The PDK used here is IHP SG13G2 with a modified .lib file: the timing, capacitance and power values were changed, while the .lef, .gds and wire RC files are unchanged. All results below are for the modified .lib, and differ from what the original PDK gives.

$ cat src/rtl/cpu_move_sched.sv
// Picks a free board cell for the computer's move using random LFSR probes, then a linear scan.
// Optional tries_used output when CPU_MOVE_TRY_COUNT_EN is defined.
module cpu_move_sched #(
    parameter int unsigned MAX_TRIES = 8
) (
    input  logic        clk,
    input  logic        reset,
    input  logic        start,
    input  logic [15:0] occupied,
    output logic        busy,
    output logic        done,
    output logic [3:0]  pos,
    output logic        full
`ifdef CPU_MOVE_TRY_COUNT_EN
    ,
    output logic [3:0]  tries_used
`endif
);

    typedef enum logic [1:0] {StIdle, StSearch, StScan, StDone} state_e;

    localparam logic [3:0] LastTry = 4'(MAX_TRIES - 1);

    state_e      state_q;
    logic [4:0]  lfsr_q;
    logic [15:0] snapshot_q;
    logic [3:0]  tries_q;
    logic [3:0]  scan_idx_q;

    always_ff @(posedge clk) begin
        if (reset) begin
            state_q    <= StIdle;
            lfsr_q     <= 5'b00001;
            snapshot_q <= 16'h0000;
            tries_q    <= 4'd0;
            scan_idx_q <= 4'd0;
            busy       <= 1'b0;
            done       <= 1'b0;
            pos        <= 4'd0;
            full       <= 1'b0;
`ifdef CPU_MOVE_TRY_COUNT_EN
            tries_used <= 4'd0;
`endif
        end else begin
            // Free-running, independent of the search state.
            lfsr_q <= {lfsr_q[3:0], lfsr_q[4] ^ lfsr_q[2]};
            done   <= 1'b0;
            case (state_q)
                StIdle: begin
                    if (start) begin
                        snapshot_q <= occupied;
                        tries_q    <= 4'd0;
                        scan_idx_q <= 4'd0;
                        busy       <= 1'b1;
                        state_q    <= StSearch;
                    end
                end
                StSearch: begin
                    if (snapshot_q == 16'hFFFF) begin
                        pos     <= 4'd0;
                        full    <= 1'b1;
                        done    <= 1'b1;
                        state_q <= StDone;
`ifdef CPU_MOVE_TRY_COUNT_EN
                        tries_used <= 4'd0;
`endif
                    end else if (!snapshot_q[lfsr_q[3:0]]) begin
                        pos     <= lfsr_q[3:0];
                        full    <= 1'b0;
                        done    <= 1'b1;
                        state_q <= StDone;
`ifdef CPU_MOVE_TRY_COUNT_EN
                        tries_used <= tries_q + 4'd1;
`endif
                    end else begin
                        tries_q <= tries_q + 4'd1;
                        if (tries_q == LastTry) begin
                            state_q <= StScan;
                        end
                    end
                end
                StScan: begin
                    // Snapshot is known not full here, so a free index is always found.
                    if (!snapshot_q[scan_idx_q]) begin
                        pos     <= scan_idx_q;
                        full    <= 1'b0;
                        done    <= 1'b1;
                        state_q <= StDone;
`ifdef CPU_MOVE_TRY_COUNT_EN
                        tries_used <= 4'd15;
`endif
                    end else begin
                        scan_idx_q <= scan_idx_q + 4'd1;
                    end
                end
                StDone: begin
                    busy    <= 1'b0;
                    state_q <= StIdle;
                end
                default: begin
                    busy    <= 1'b0;
                    state_q <= StIdle;
                end
            endcase
        end
    end

endmodule

$ cat config.mk
export PLATFORM = ihp-sg13g2
export DESIGN_NAME = cpu_move_sched
export DESIGN_NICKNAME = d
export VERILOG_FILES = /design/src/rtl/cpu_move_sched.sv
export SDC_FILE = /design/constraint.sdc
export NUM_CORES = 1
export LEC_CHECK = 0
export ABC_AREA = 0
export BUFFER_PORTS_ARGS = -buffer_cell sg13g2_buf_2
export CAP_MARGIN = 20
export CORE_AREA = 35 35 129 114
export CTS_CLUSTER_DIAMETER = 60
export DETAILED_ROUTE_END_ITERATION = 10
export DIE_AREA = 0 0 164 149
export LIB_FILES = /design/modified/sg13g2_stdcell_typ_1p20V_25C.lib
export PLACE_DENSITY = 0.85
export SLEW_MARGIN = 20
export SYNTH_ARGS = -nofsm -noshare
export SYNTH_HDL_FRONTEND = slang
export SYNTH_SLANG_ARGS = --single-unit
$ cat constraint.sdc
create_clock -name clk -period 1.4 [get_ports clk]
set_input_delay 0.07 -clock clk [delete_from_list [all_inputs] [get_ports clk]]
set_output_delay 0.07 -clock clk [all_outputs]
set_load 0.03 [all_outputs]
$ cat ihp-sg13g2_excerpts/config.mk
# Excerpt of ihp-sg13g2/config.mk
# The design's config.mk overrides what is set with ?=.
export DONT_USE_CELLS += \
sg13g2_lgcp_1 \
sg13g2_sighold \
sg13g2_slgcp_1 \
sg13g2_dfrbp_2
export IO_PLACER_V ?= Metal2
export IO_PLACER_H ?= Metal3
export MIN_ROUTING_LAYER    ?= Metal2
export MAX_ROUTING_LAYER    ?= Metal5
$ cat ihp-sg13g2_excerpts/tech.lef
# Excerpt of ihp-sg13g2/lef/sg13g2_tech.lef
LAYER Metal2
  TYPE ROUTING ;
  DIRECTION VERTICAL ;
  PITCH 0.48 ;
  WIDTH 0.20 ;
END Metal2
LAYER Metal3
  TYPE ROUTING ;
  DIRECTION HORIZONTAL ;
  PITCH 0.42 ;
  WIDTH 0.20 ;
END Metal3
LAYER Metal4
  TYPE ROUTING ;
  DIRECTION VERTICAL ;
  PITCH 0.48 ;
  WIDTH 0.20 ;
END Metal4
LAYER Metal5
  TYPE ROUTING ;
  DIRECTION HORIZONTAL ;
  PITCH 0.42 ;
  WIDTH 0.20 ;
END Metal5
# Excerpt of ihp-sg13g2/lef/sg13g2_stdcell.lef
SITE CoreSite
  CLASS CORE ;
  SIZE 0.48 BY 3.78 ;
END CoreSite
$ cat ihp-sg13g2_excerpts/setRC.tcl
# Excerpt of ihp-sg13g2/setRC.tcl
# kohm/um and pF/um, for estimates until the routed wires are extracted.
set_layer_rc -layer Metal2 -resistance 2.53519E-03 -capacitance 1.69121E-04
set_layer_rc -layer Metal3 -resistance 1.54329E-03 -capacitance 1.82832E-04
set_layer_rc -layer Metal4 -resistance 6.31424E-04 -capacitance 1.66454E-04
set_layer_rc -layer Metal5 -resistance 6.84051E-04 -capacitance 8.57431E-05
set_wire_rc -signal -resistance 2.07259E-03 -capacitance 1.73072E-04
set_wire_rc -clock -resistance 2.48603E-03 -capacitance 1.44812E-04
$ cat ihp-sg13g2_excerpts/modified/cells.lib
/* modified .lib (not the original values) */
/* An excerpt, not the whole library; the values are the modified ones that the flow read. Cells:
   for some kinds of gate, the type with the most instances after synthesis. It also covers part of
   the worst setup path after layout. Delay tables are given for some arcs of that path, cut to the
   rows and columns near its slews and loads. Where several tables fit an arc's edges, the slowest
   sets its delay; tables that set no delay on this path are left out. The other tables are samples,
   cut to their first index points. Other cells, attributes and tables are omitted. */
/* /design/modified/sg13g2_stdcell_typ_1p20V_25C.lib (modified) */
library (sg13g2_stdcell_typ_1p20V_25C) {
  delay_model : table_lookup;
  capacitive_load_unit (1,pf);
  leakage_power_unit : "1pW";
  time_unit : "1ns";
  voltage_unit : "1V";
  nom_voltage : 1.2;
  power_lut_template (POWER_7x7ds1) {
    variable_1 : input_transition_time;
    variable_2 : total_output_net_capacitance;
  }
  lu_table_template (TIMING_DELAY_7x7ds1) {
    variable_1 : input_net_transition;
    variable_2 : total_output_net_capacitance;
  }
  power_lut_template (passive_POWER_7x1ds1) {
    variable_1 : input_transition_time;
  }
  cell (sg13g2_a21oi_1) {
    area : 9.072;
    cell_leakage_power : 81.2787;
    pin (Y) {
      direction : "output";
      function : "!((A1*A2)+B1)";
      max_capacitance : 0.3;
    }
    pin (A1) {
      direction : "input";
      capacitance : 0.00289336;
    }
    pin (A2) {
      direction : "input";
      capacitance : 0.00292751;
    }
    pin (B1) {
      direction : "input";
      capacitance : 0.00276316;
    }
  }
  cell (sg13g2_a22oi_1) {
    area : 10.8486;
    pin (Y) {
      direction : "output";
      function : "!((A1*A2)+(B1*B2))";
      max_capacitance : 0.3;
      timing () {
        related_pin : "B2";
        timing_sense : negative_unate;
        timing_type : combinational;
        when : "(A1 * !A2)";
        cell_rise (TIMING_DELAY_7x7ds1) {
          index_1 ("0.0186, 0.0966, 0.174");
          index_2 ("0.001, 0.0234, 0.039");
          values ( \
            "0.0527869, 0.195795, 0.293045", \
            "0.0828558, 0.233985, 0.331612", \
            "0.101952, 0.270399, 0.369005" \
          );
        }
      }
    }
    pin (A1) {
      direction : "input";
      capacitance : 0.00297947;
    }
    pin (A2) {
      direction : "input";
      capacitance : 0.00297186;
    }
    pin (B1) {
      direction : "input";
      capacitance : 0.00291636;
    }
    pin (B2) {
      direction : "input";
      capacitance : 0.00289477;
    }
  }
  cell (sg13g2_and2_1) {
    area : 9.072;
    cell_leakage_power : 123.849;
    pin (X) {
      direction : "output";
      function : "(A*B)";
      max_capacitance : 0.3;
      timing () {
        related_pin : "A";
        timing_sense : positive_unate;
        timing_type : combinational;
        cell_rise (TIMING_DELAY_7x7ds1) {
          index_1 ("0.0186, 0.0966");
          index_2 ("0.001, 0.0234, 0.039");
          values ( \
            "0.051712, 0.105364, 0.139452", \
            "0.07682, 0.131231, 0.16526" \
          );
        }
      }
    }
    pin (A) {
      direction : "input";
      capacitance : 0.00249171;
    }
    pin (B) {
      direction : "input";
      capacitance : 0.0024854;
    }
  }
  cell (sg13g2_buf_1) {
    area : 7.2576;
    cell_leakage_power : 125.761;
    pin (X) {
      direction : "output";
      function : "A";
      max_capacitance : 0.3;
      timing () {
        related_pin : "A";
        timing_sense : positive_unate;
        timing_type : combinational;
        cell_rise (TIMING_DELAY_7x7ds1) {
          index_1 ("0.0186, 0.0966, 0.174");
          index_2 ("0.001, 0.0234, 0.039");
          values ( \
            "0.0372757, 0.0864863, 0.119168", \
            "0.0622307, 0.111921, 0.144656", \
            "0.077841, 0.128084, 0.160757" \
          );
        }
      }
    }
    pin (A) {
      direction : "input";
      capacitance : 0.00158437;
    }
  }
  cell (sg13g2_dfrbpq_1) {
    area : 48.9888;
    cell_leakage_power : 556.462;
    pin (Q) {
      direction : "output";
      function : "IQ";
      max_capacitance : 0.3;
      timing () {
        related_pin : "CLK";
        timing_sense : non_unate;
        timing_type : rising_edge;
        cell_rise (TIMING_DELAY_7x7ds1) {
          index_1 ("0.0186, 0.0966");
          index_2 ("0.039, 0.0648, 0.108");
          values ( \
            "0.211898, 0.269394, 0.365027", \
            "0.242507, 0.299717, 0.395414" \
          );
        }
      }
    }
    pin (CLK) {
      direction : "input";
      capacitance : 0.00218805;
      internal_power () {
        rise_power (passive_POWER_7x1ds1) {
          index_1 ("0.0186, 0.0966");
          values ( \
            "0.0124829, 0.0120464" \
          );
        }
      }
    }
    pin (D) {
      direction : "input";
      capacitance : 0.0011215;
    }
    pin (RESET_B) {
      direction : "input";
      capacitance : 0.00401846;
    }
    ff (IQ,IQN) {
      clear : "RESET_B'";
      clocked_on : "CLK";
      next_state : "D";
    }
  }
  cell (sg13g2_inv_1) {
    area : 5.4432;
    cell_leakage_power : 67.4134;
    pin (Y) {
      direction : "output";
      function : "!(A)";
      max_capacitance : 0.3;
      timing () {
        related_pin : "A";
        timing_sense : negative_unate;
        timing_type : combinational;
        cell_rise (TIMING_DELAY_7x7ds1) {
          index_1 ("0.0186, 0.0966");
          index_2 ("0.001, 0.0234, 0.039");
          values ( \
            "0.0137783, 0.0568809, 0.0858518", \
            "0.0266884, 0.0853439, 0.115469" \
          );
        }
      }
    }
    pin (A) {
      direction : "input";
      capacitance : 0.0028101;
    }
  }
  cell (sg13g2_mux2_1) {
    area : 18.144;
    pin (X) {
      direction : "output";
      function : "(!S*A0)+(S*A1)";
      max_capacitance : 0.3;
      timing () {
        related_pin : "S";
        timing_sense : positive_unate;
        timing_type : combinational;
        when : "(!A0 * A1)";
        cell_rise (TIMING_DELAY_7x7ds1) {
          index_1 ("0.0966, 0.174, 0.3294");
          index_2 ("0.001, 0.0234, 0.039");
          values ( \
            "0.072585, 0.117302, 0.145331", \
            "0.0874976, 0.132922, 0.161009", \
            "0.109641, 0.156617, 0.184776" \
          );
        }
      }
    }
    pin (A0) {
      direction : "input";
      capacitance : 0.00225225;
    }
    pin (A1) {
      direction : "input";
      capacitance : 0.00233653;
    }
    pin (S) {
      direction : "input";
      capacitance : 0.00409075;
    }
  }
  cell (sg13g2_mux4_1) {
    area : 38.1024;
    cell_leakage_power : 283.635;
    pin (X) {
      direction : "output";
      function : "(A0*(!S0*!S1))+(A1*(S0*!S1))+(A2*(!S0*S1))+(A3*(S0*S1))";
      max_capacitance : 0.3;
      internal_power () {
        related_pin : "S1";
        rise_power (POWER_7x7ds1) {
          index_1 ("0.0186, 0.0966, 0.174");
          index_2 ("0.001, 0.0234, 0.039");
          values ( \
            "0.00877503, 0.00912809, 0.00918202", \
            "0.00912125, 0.00954888, 0.00957696", \
            "0.00944215, 0.00976559, 0.00985055" \
          );
        }
      }
    }
    pin (A0) {
      direction : "input";
      capacitance : 0.00225374;
    }
    pin (A1) {
      direction : "input";
      capacitance : 0.00223539;
    }
    pin (A2) {
      direction : "input";
      capacitance : 0.00225265;
    }
    pin (A3) {
      direction : "input";
      capacitance : 0.00230268;
    }
    pin (S0) {
      direction : "input";
      capacitance : 0.00668151;
    }
    pin (S1) {
      direction : "input";
      capacitance : 0.00406462;
    }
  }
  cell (sg13g2_nand2_1) {
    area : 7.2576;
    cell_leakage_power : 59.3093;
    pin (Y) {
      direction : "output";
      function : "!(A*B)";
      max_capacitance : 0.3;
      timing () {
        related_pin : "A";
        timing_sense : negative_unate;
        timing_type : combinational;
        cell_rise (TIMING_DELAY_7x7ds1) {
          index_1 ("0.0186, 0.0966, 0.174");
          index_2 ("0.001, 0.0234");
          values ( \
            "0.0170385, 0.0651452", \
            "0.0327792, 0.0971347", \
            "0.0406345, 0.122481" \
          );
        }
      }
      internal_power () {
        related_pin : "B";
        rise_power (POWER_7x7ds1) {
          index_1 ("0.0186, 0.0966");
          index_2 ("0.001, 0.0234");
          values ( \
            "0.00226342, 0.00243461", \
            "0.00208641, 0.00227666" \
          );
        }
      }
    }
    pin (A) {
      direction : "input";
      capacitance : 0.0024819;
    }
    pin (B) {
      direction : "input";
      capacitance : 0.00256118;
    }
  }
  cell (sg13g2_nor2b_1) {
    area : 9.072;
    cell_leakage_power : 85.9703;
    pin (Y) {
      direction : "output";
      function : "!(A+!B_N)";
      max_capacitance : 0.3;
      timing () {
        related_pin : "A";
        timing_sense : negative_unate;
        timing_type : combinational;
        cell_rise (TIMING_DELAY_7x7ds1) {
          index_1 ("0.0186, 0.0966");
          index_2 ("0.001, 0.0234, 0.039");
          values ( \
            "0.0201335, 0.0958102, 0.147206", \
            "0.0332048, 0.115915, 0.167377" \
          );
        }
      }
    }
    pin (A) {
      direction : "input";
      capacitance : 0.00286501;
    }
    pin (B_N) {
      direction : "input";
      capacitance : 0.00222061;
    }
  }
  cell (sg13g2_o21ai_1) {
    area : 9.072;
    cell_leakage_power : 81.0496;
    pin (Y) {
      direction : "output";
      function : "!((A1+A2)*B1)";
      max_capacitance : 0.3;
      timing () {
        related_pin : "A2";
        timing_sense : negative_unate;
        timing_type : combinational;
        cell_fall (TIMING_DELAY_7x7ds1) {
          index_1 ("0.0186, 0.0966");
          index_2 ("0.001, 0.0234");
          values ( \
            "0.0436479, 0.148377", \
            "0.0694478, 0.187303" \
          );
        }
      }
    }
    pin (A1) {
      direction : "input";
      capacitance : 0.00350641;
    }
    pin (A2) {
      direction : "input";
      capacitance : 0.00347422;
    }
    pin (B1) {
      direction : "input";
      capacitance : 0.00333802;
    }
  }
  cell (sg13g2_or3_2) {
    area : 14.5152;
    pin (X) {
      direction : "output";
      function : "(A+B+C)";
      max_capacitance : 0.6;
      timing () {
        related_pin : "C";
        timing_sense : positive_unate;
        timing_type : combinational;
        cell_fall (TIMING_DELAY_7x7ds1) {
          index_1 ("0.0186, 0.0966");
          index_2 ("0.001, 0.0468, 0.078");
          values ( \
            "0.150093, 0.243022, 0.28488", \
            "0.180465, 0.273198, 0.315398" \
          );
        }
      }
    }
    pin (A) {
      direction : "input";
      capacitance : 0.00245641;
    }
    pin (B) {
      direction : "input";
      capacitance : 0.00239546;
    }
    pin (C) {
      direction : "input";
      capacitance : 0.00227687;
    }
  }
  cell (sg13g2_or4_1) {
    area : 14.5152;
    cell_leakage_power : 71.9832;
    pin (X) {
      direction : "output";
      function : "(A+B+C+D)";
      max_capacitance : 0.3;
    }
    pin (A) {
      direction : "input";
      capacitance : 0.00245846;
    }
    pin (B) {
      direction : "input";
      capacitance : 0.00237229;
    }
    pin (C) {
      direction : "input";
      capacitance : 0.00234117;
    }
    pin (D) {
      direction : "input";
      capacitance : 0.00226318;
    }
  }
  cell (sg13g2_tiehi) {
    area : 7.2576;
    cell_leakage_power : 47.0335;
    pin (L_HI) {
      direction : "output";
      function : "1";
    }
  }
  cell (sg13g2_xnor2_1) {
    area : 14.5152;
    cell_leakage_power : 214.244;
    pin (Y) {
      direction : "output";
      function : "!(A^B)";
      max_capacitance : 0.3;
      timing () {
        related_pin : "A";
        timing_sense : non_unate;
        timing_type : combinational;
        cell_rise (TIMING_DELAY_7x7ds1) {
          index_1 ("0.0186, 0.0966");
          index_2 ("0.001, 0.0234, 0.039");
          values ( \
            "0.0342695, 0.117441, 0.174099", \
            "0.0516208, 0.137707, 0.194594" \
          );
        }
      }
    }
    pin (A) {
      direction : "input";
      capacitance : 0.00410391;
    }
    pin (B) {
      direction : "input";
      capacitance : 0.00371447;
    }
  }
}
The following results are with the modified .lib, not the original.
======== Use of the excerpt's cells after synthesis ========
instances and area
  library cell      number  total area (um^2)
  nand2_1           45      326.6
  dfrbpq_1          38      1861.6
  a21oi_1           29      263.1
  nor2b_1           14      127.0
  buf_1             9       65.3
  mux4_1            7       266.7
  inv_1             4       21.8
  mux2_1            3       54.4
  a22oi_1           3       32.5
  and2_1            3       27.2
  o21ai_1           3       27.2
  or4_1             2       29.0
  or3_2             1       14.5
  xnor2_1           1       14.5
  tiehi             1       7.3
  other types (16)  60      714.9
  total             223     3853.7

======== Slew, load and delay along the final worst setup path ========
Loads are pin plus wire capacitance. Wire resistance can move a delay away from a plain table lookup.
start of the path
  kind .................................... register -> register
  clock arrival at the launching flip-flop .. 0.1494 ns
arc by arc
  library cell  arc       transitions   input wire delay (ns)  input slew (ns)  fanout  load (pF)  arc delay (ns)
  dfrbpq_1      CLK -> Q  rise -> rise  0.0000                 0.0300           8       0.0465     0.2324
  mux2_1        S -> X    rise -> rise  0.0010                 0.1545           1       0.0070     0.0958
  o21ai_1       A2 -> Y   rise -> fall  0.0001                 0.0295           1       0.0031     0.0572
  or3_2         C -> X    fall -> fall  0.0000                 0.0498           2       0.0116     0.1838
  a21o_1        A2 -> X   fall -> fall  0.0001                 0.0540           2       0.0097     0.1509
  a22oi_1       B2 -> Y   fall -> rise  0.0001                 0.0494           6       0.0299     0.2510
  a21o_1        A1 -> X   rise -> rise  0.0004                 0.2994           1       0.0022     0.1904
at the end point
  arrival time ............................ 1.3125 ns
  required time ........................... 1.4510 ns
  slack ................................... 0.1385 ns

The following results are with the modified .lib, not the original.
==> run summary <==
area delta synth->final = 15.5%
post-CTS setup buffer count = 0
I/O Pins = 26
top_reg_cell synth = dfrbpq_1
fin util = 62.9%
top-count cell post-synth = nand2_1
FF-to-FF End = full$_SDFFE_PP0P_
antenna fix cells = 0
Via Count = 1,761
CTS tree = done
Pwr Total = 0.00266 W
Setup CP Type = flop to flop
worst-skew pair later-pin latency = 150 ps
port buffer count = 25
Yosys warnings = 1
Synth top area share = 48.3%
Setup crit start = lfsr_q[3]$_SDFF_PP0_
actual slew at the worst max-slew pin = 299 ps
Tot GR Track Use = 4.05%
Max-Cap Viols = 0
WL Metal3 = 3290 um
core area = 7080 sq um
Iter 0 DRT Violations = 129
Die Y = 149 um
Setup crit end kind = flop
largest net degree at the start of global routing = 9
die area = 24,400 sq um
Routed WL per cell = 23.8 um
Cell Rows = 20
vias in the first global route = 1,760
Metal2 wire length = 3590 um
Root Buffer = buf_4
Detail Placement HPWL = 5600 um
fin crit period = 1260 ps
CTS H-Tree Depth = 3
R2R depth = 6
TritonCTS buffer count = 9
Post-Syn Area = 3850 sq um
CTS sink cnt = 38
antenna violations before repair = 0
final hold vios = 0
Nets = 318
WP data required = 1450 ps
share of layout cells above drive strength 1 = 14.7%
Highest Signal Layer = Metal4
Avg Cell Area, Syn = 17.3 sq um
max-slew violations = 0
GRT overflow = 0
Starting Density = 54.5%
reg-to-reg slack, setup = 140 ps
Setup crit start kind = flop
leading area contributor after synthesis = dfrbpq_1
max-fanout violation count = 0
start of the worst register-to-register path = lfsr_q[3]$_SDFF_PP0_
Post-synth top cells = 45 x nand2_1, 38 x dfrbpq_1, 29 x a21oi_1
critical path capture point = full$_SDFFE_PP0P_
first-pass GRT wire length = 11,000 um
Cell variety after synth = 31
DR WL Metal4 = 223 um
Max Fclk = 0.793 GHz
WP data arrival = 1310 ps
first drt pass iteration count = 4
Via density = 5.89
hold slack = 50.8 ps
Routed Antenna Nets = 0
Final Skew = 4.86 ps
Hold Path Class = primary input to flop
Syn Inst Count = 223
RSZ-0062 raised after global routing = false
Setup TNS Final = 0 ps
cts repair resizes = 0
synthesized flop and latch total = 38
DRT Wirelength = 7100 um
outcome = complete, no violations
period utilization = 90.1%
GP Congestion = 0.501
worst rel slew slack = 88.1%
clock-pin slew on the worst setup and hold paths = 30 ps
DIE WIDTH = 164 um
CP Max Fanout = 8
register area share after synthesis = 48.3%
hold_buf cts = 0
DRC violations left = 0
Longest Clk Path Bufs = 2
top post-synthesis cells by area = dfrbpq_1 48%, nand2_1 8.5%, mux4_1 6.9%
tap cells = 0
Lkg Pwr = 154 nW
P per Cell Area = 598 nW/um^2
Worst VDD drop = 6.73 mV
# setup viols final = 0
-- worst max-delay path, cell delays in order, from the launching register on --
cell      delay (ps)
dfrbpq_1         230
mux2_1           100
o21ai_1           60
or3_2            180
a21o_1           150
a22oi_1          250
a21o_1           190
-- layout by cell type (no fill, tap or decap) --
master	Yosys	final
mux4_1	7	7
nand2_1	45	45
or3_2	1	1
nand3b_1	2	2
a21oi_1	29	29
nor2b_1	14	14
buf_4	3	11
mux2_1	3	3
tiehi	1	38
a21o_1	3	3
buf_1	9	18
nand4_1	4	4
inv_1	4	4
a22oi_1	3	3
nand2b_1	7	7
nor2_1	12	12
xnor2_1	1	1
nand3_1	7	7
nor3_1	3	3
a21oi_2	1	1
buf_2	1	25
or4_1	2	2
and2_1	3	3
nor4_1	5	5
or3_1	1	1
o21ai_1	3	3
mux2_2	6	6
a221oi_1	3	3
dfrbpq_1	38	38
-- kinds of logic (layout without fill, tap and decap cells) --
logic type,Yosys count,in the layout,synth area share (%)
other,1,38,0.188
muxes,16,16,11.4
buffers and inverters,19,58,5.41
xor gates and xnor gates,1,1,0.377
and+or+nand+nor,106,106,23.4
AOI/OAI and AO/OA,42,42,10.9
DFF,38,38,48.3
-- final cells by class --
class	count	area, sq um
Inverter	4	21.8
Tie cell	38	276
Clock buffer	11	160
Multi-Input combinational cell	165	1780
Fill cell	368	2620
Sequential cell	38	1860
Timing Repair Buffer	43	357
-- sequential cells by signal (all words and copies together), names as in the netlist --
name,cells
pos,4
scan_idx_q,4
tries_q,4
done,1
state_q,2
full,1
snapshot_q,16
lfsr_q,5
busy,1
-- power by group --
part           switching (W)  internal, W
sequential         0.0000493      0.00178
combinational       0.000172     0.000170
clock               0.000200     0.000292
total               0.000422      0.00224
-- routing by layer --
layer   vias to the layer above  GRT usage [%]
Metal2                      785           9.50
Metal4                        0          0.183
Metal5                        -              0
Metal3                       48           6.81
Metal1                      928              -
-- stage by stage --
step	cell area, sq um	setup WS (ps)	instances
floorplan	4120	371	260
global placement	4290	223	288
detailed placement	4290	154	288
CTS	4450	137	299
global route	4450	39.9	299
finish	4450	139	299
-- worst min path at each step --
| stage | to | slack (ps) | cells past startpoint | startpoint |
|---|---|---|---|---|
| 2_1_floorplan | snapshot_q[0]$_SDFFE_PP0P_ | 160 | 2 | occupied[0] |
| 3_3_place_gp | busy$_SDFFE_PP0P_ | 210 | 2 | reset |
| 3_5_place_dp | busy$_SDFFE_PP0P_ | 200 | 2 | reset |
| 4_1_cts | busy$_SDFFE_PP0P_ | 40 | 2 | reset |
| 5_1_grt | busy$_SDFFE_PP0P_ | 50 | 2 | reset |
| 6_report | busy$_SDFFE_PP0P_ | 50 | 2 | reset |
(Power assumes the default switching activity.)
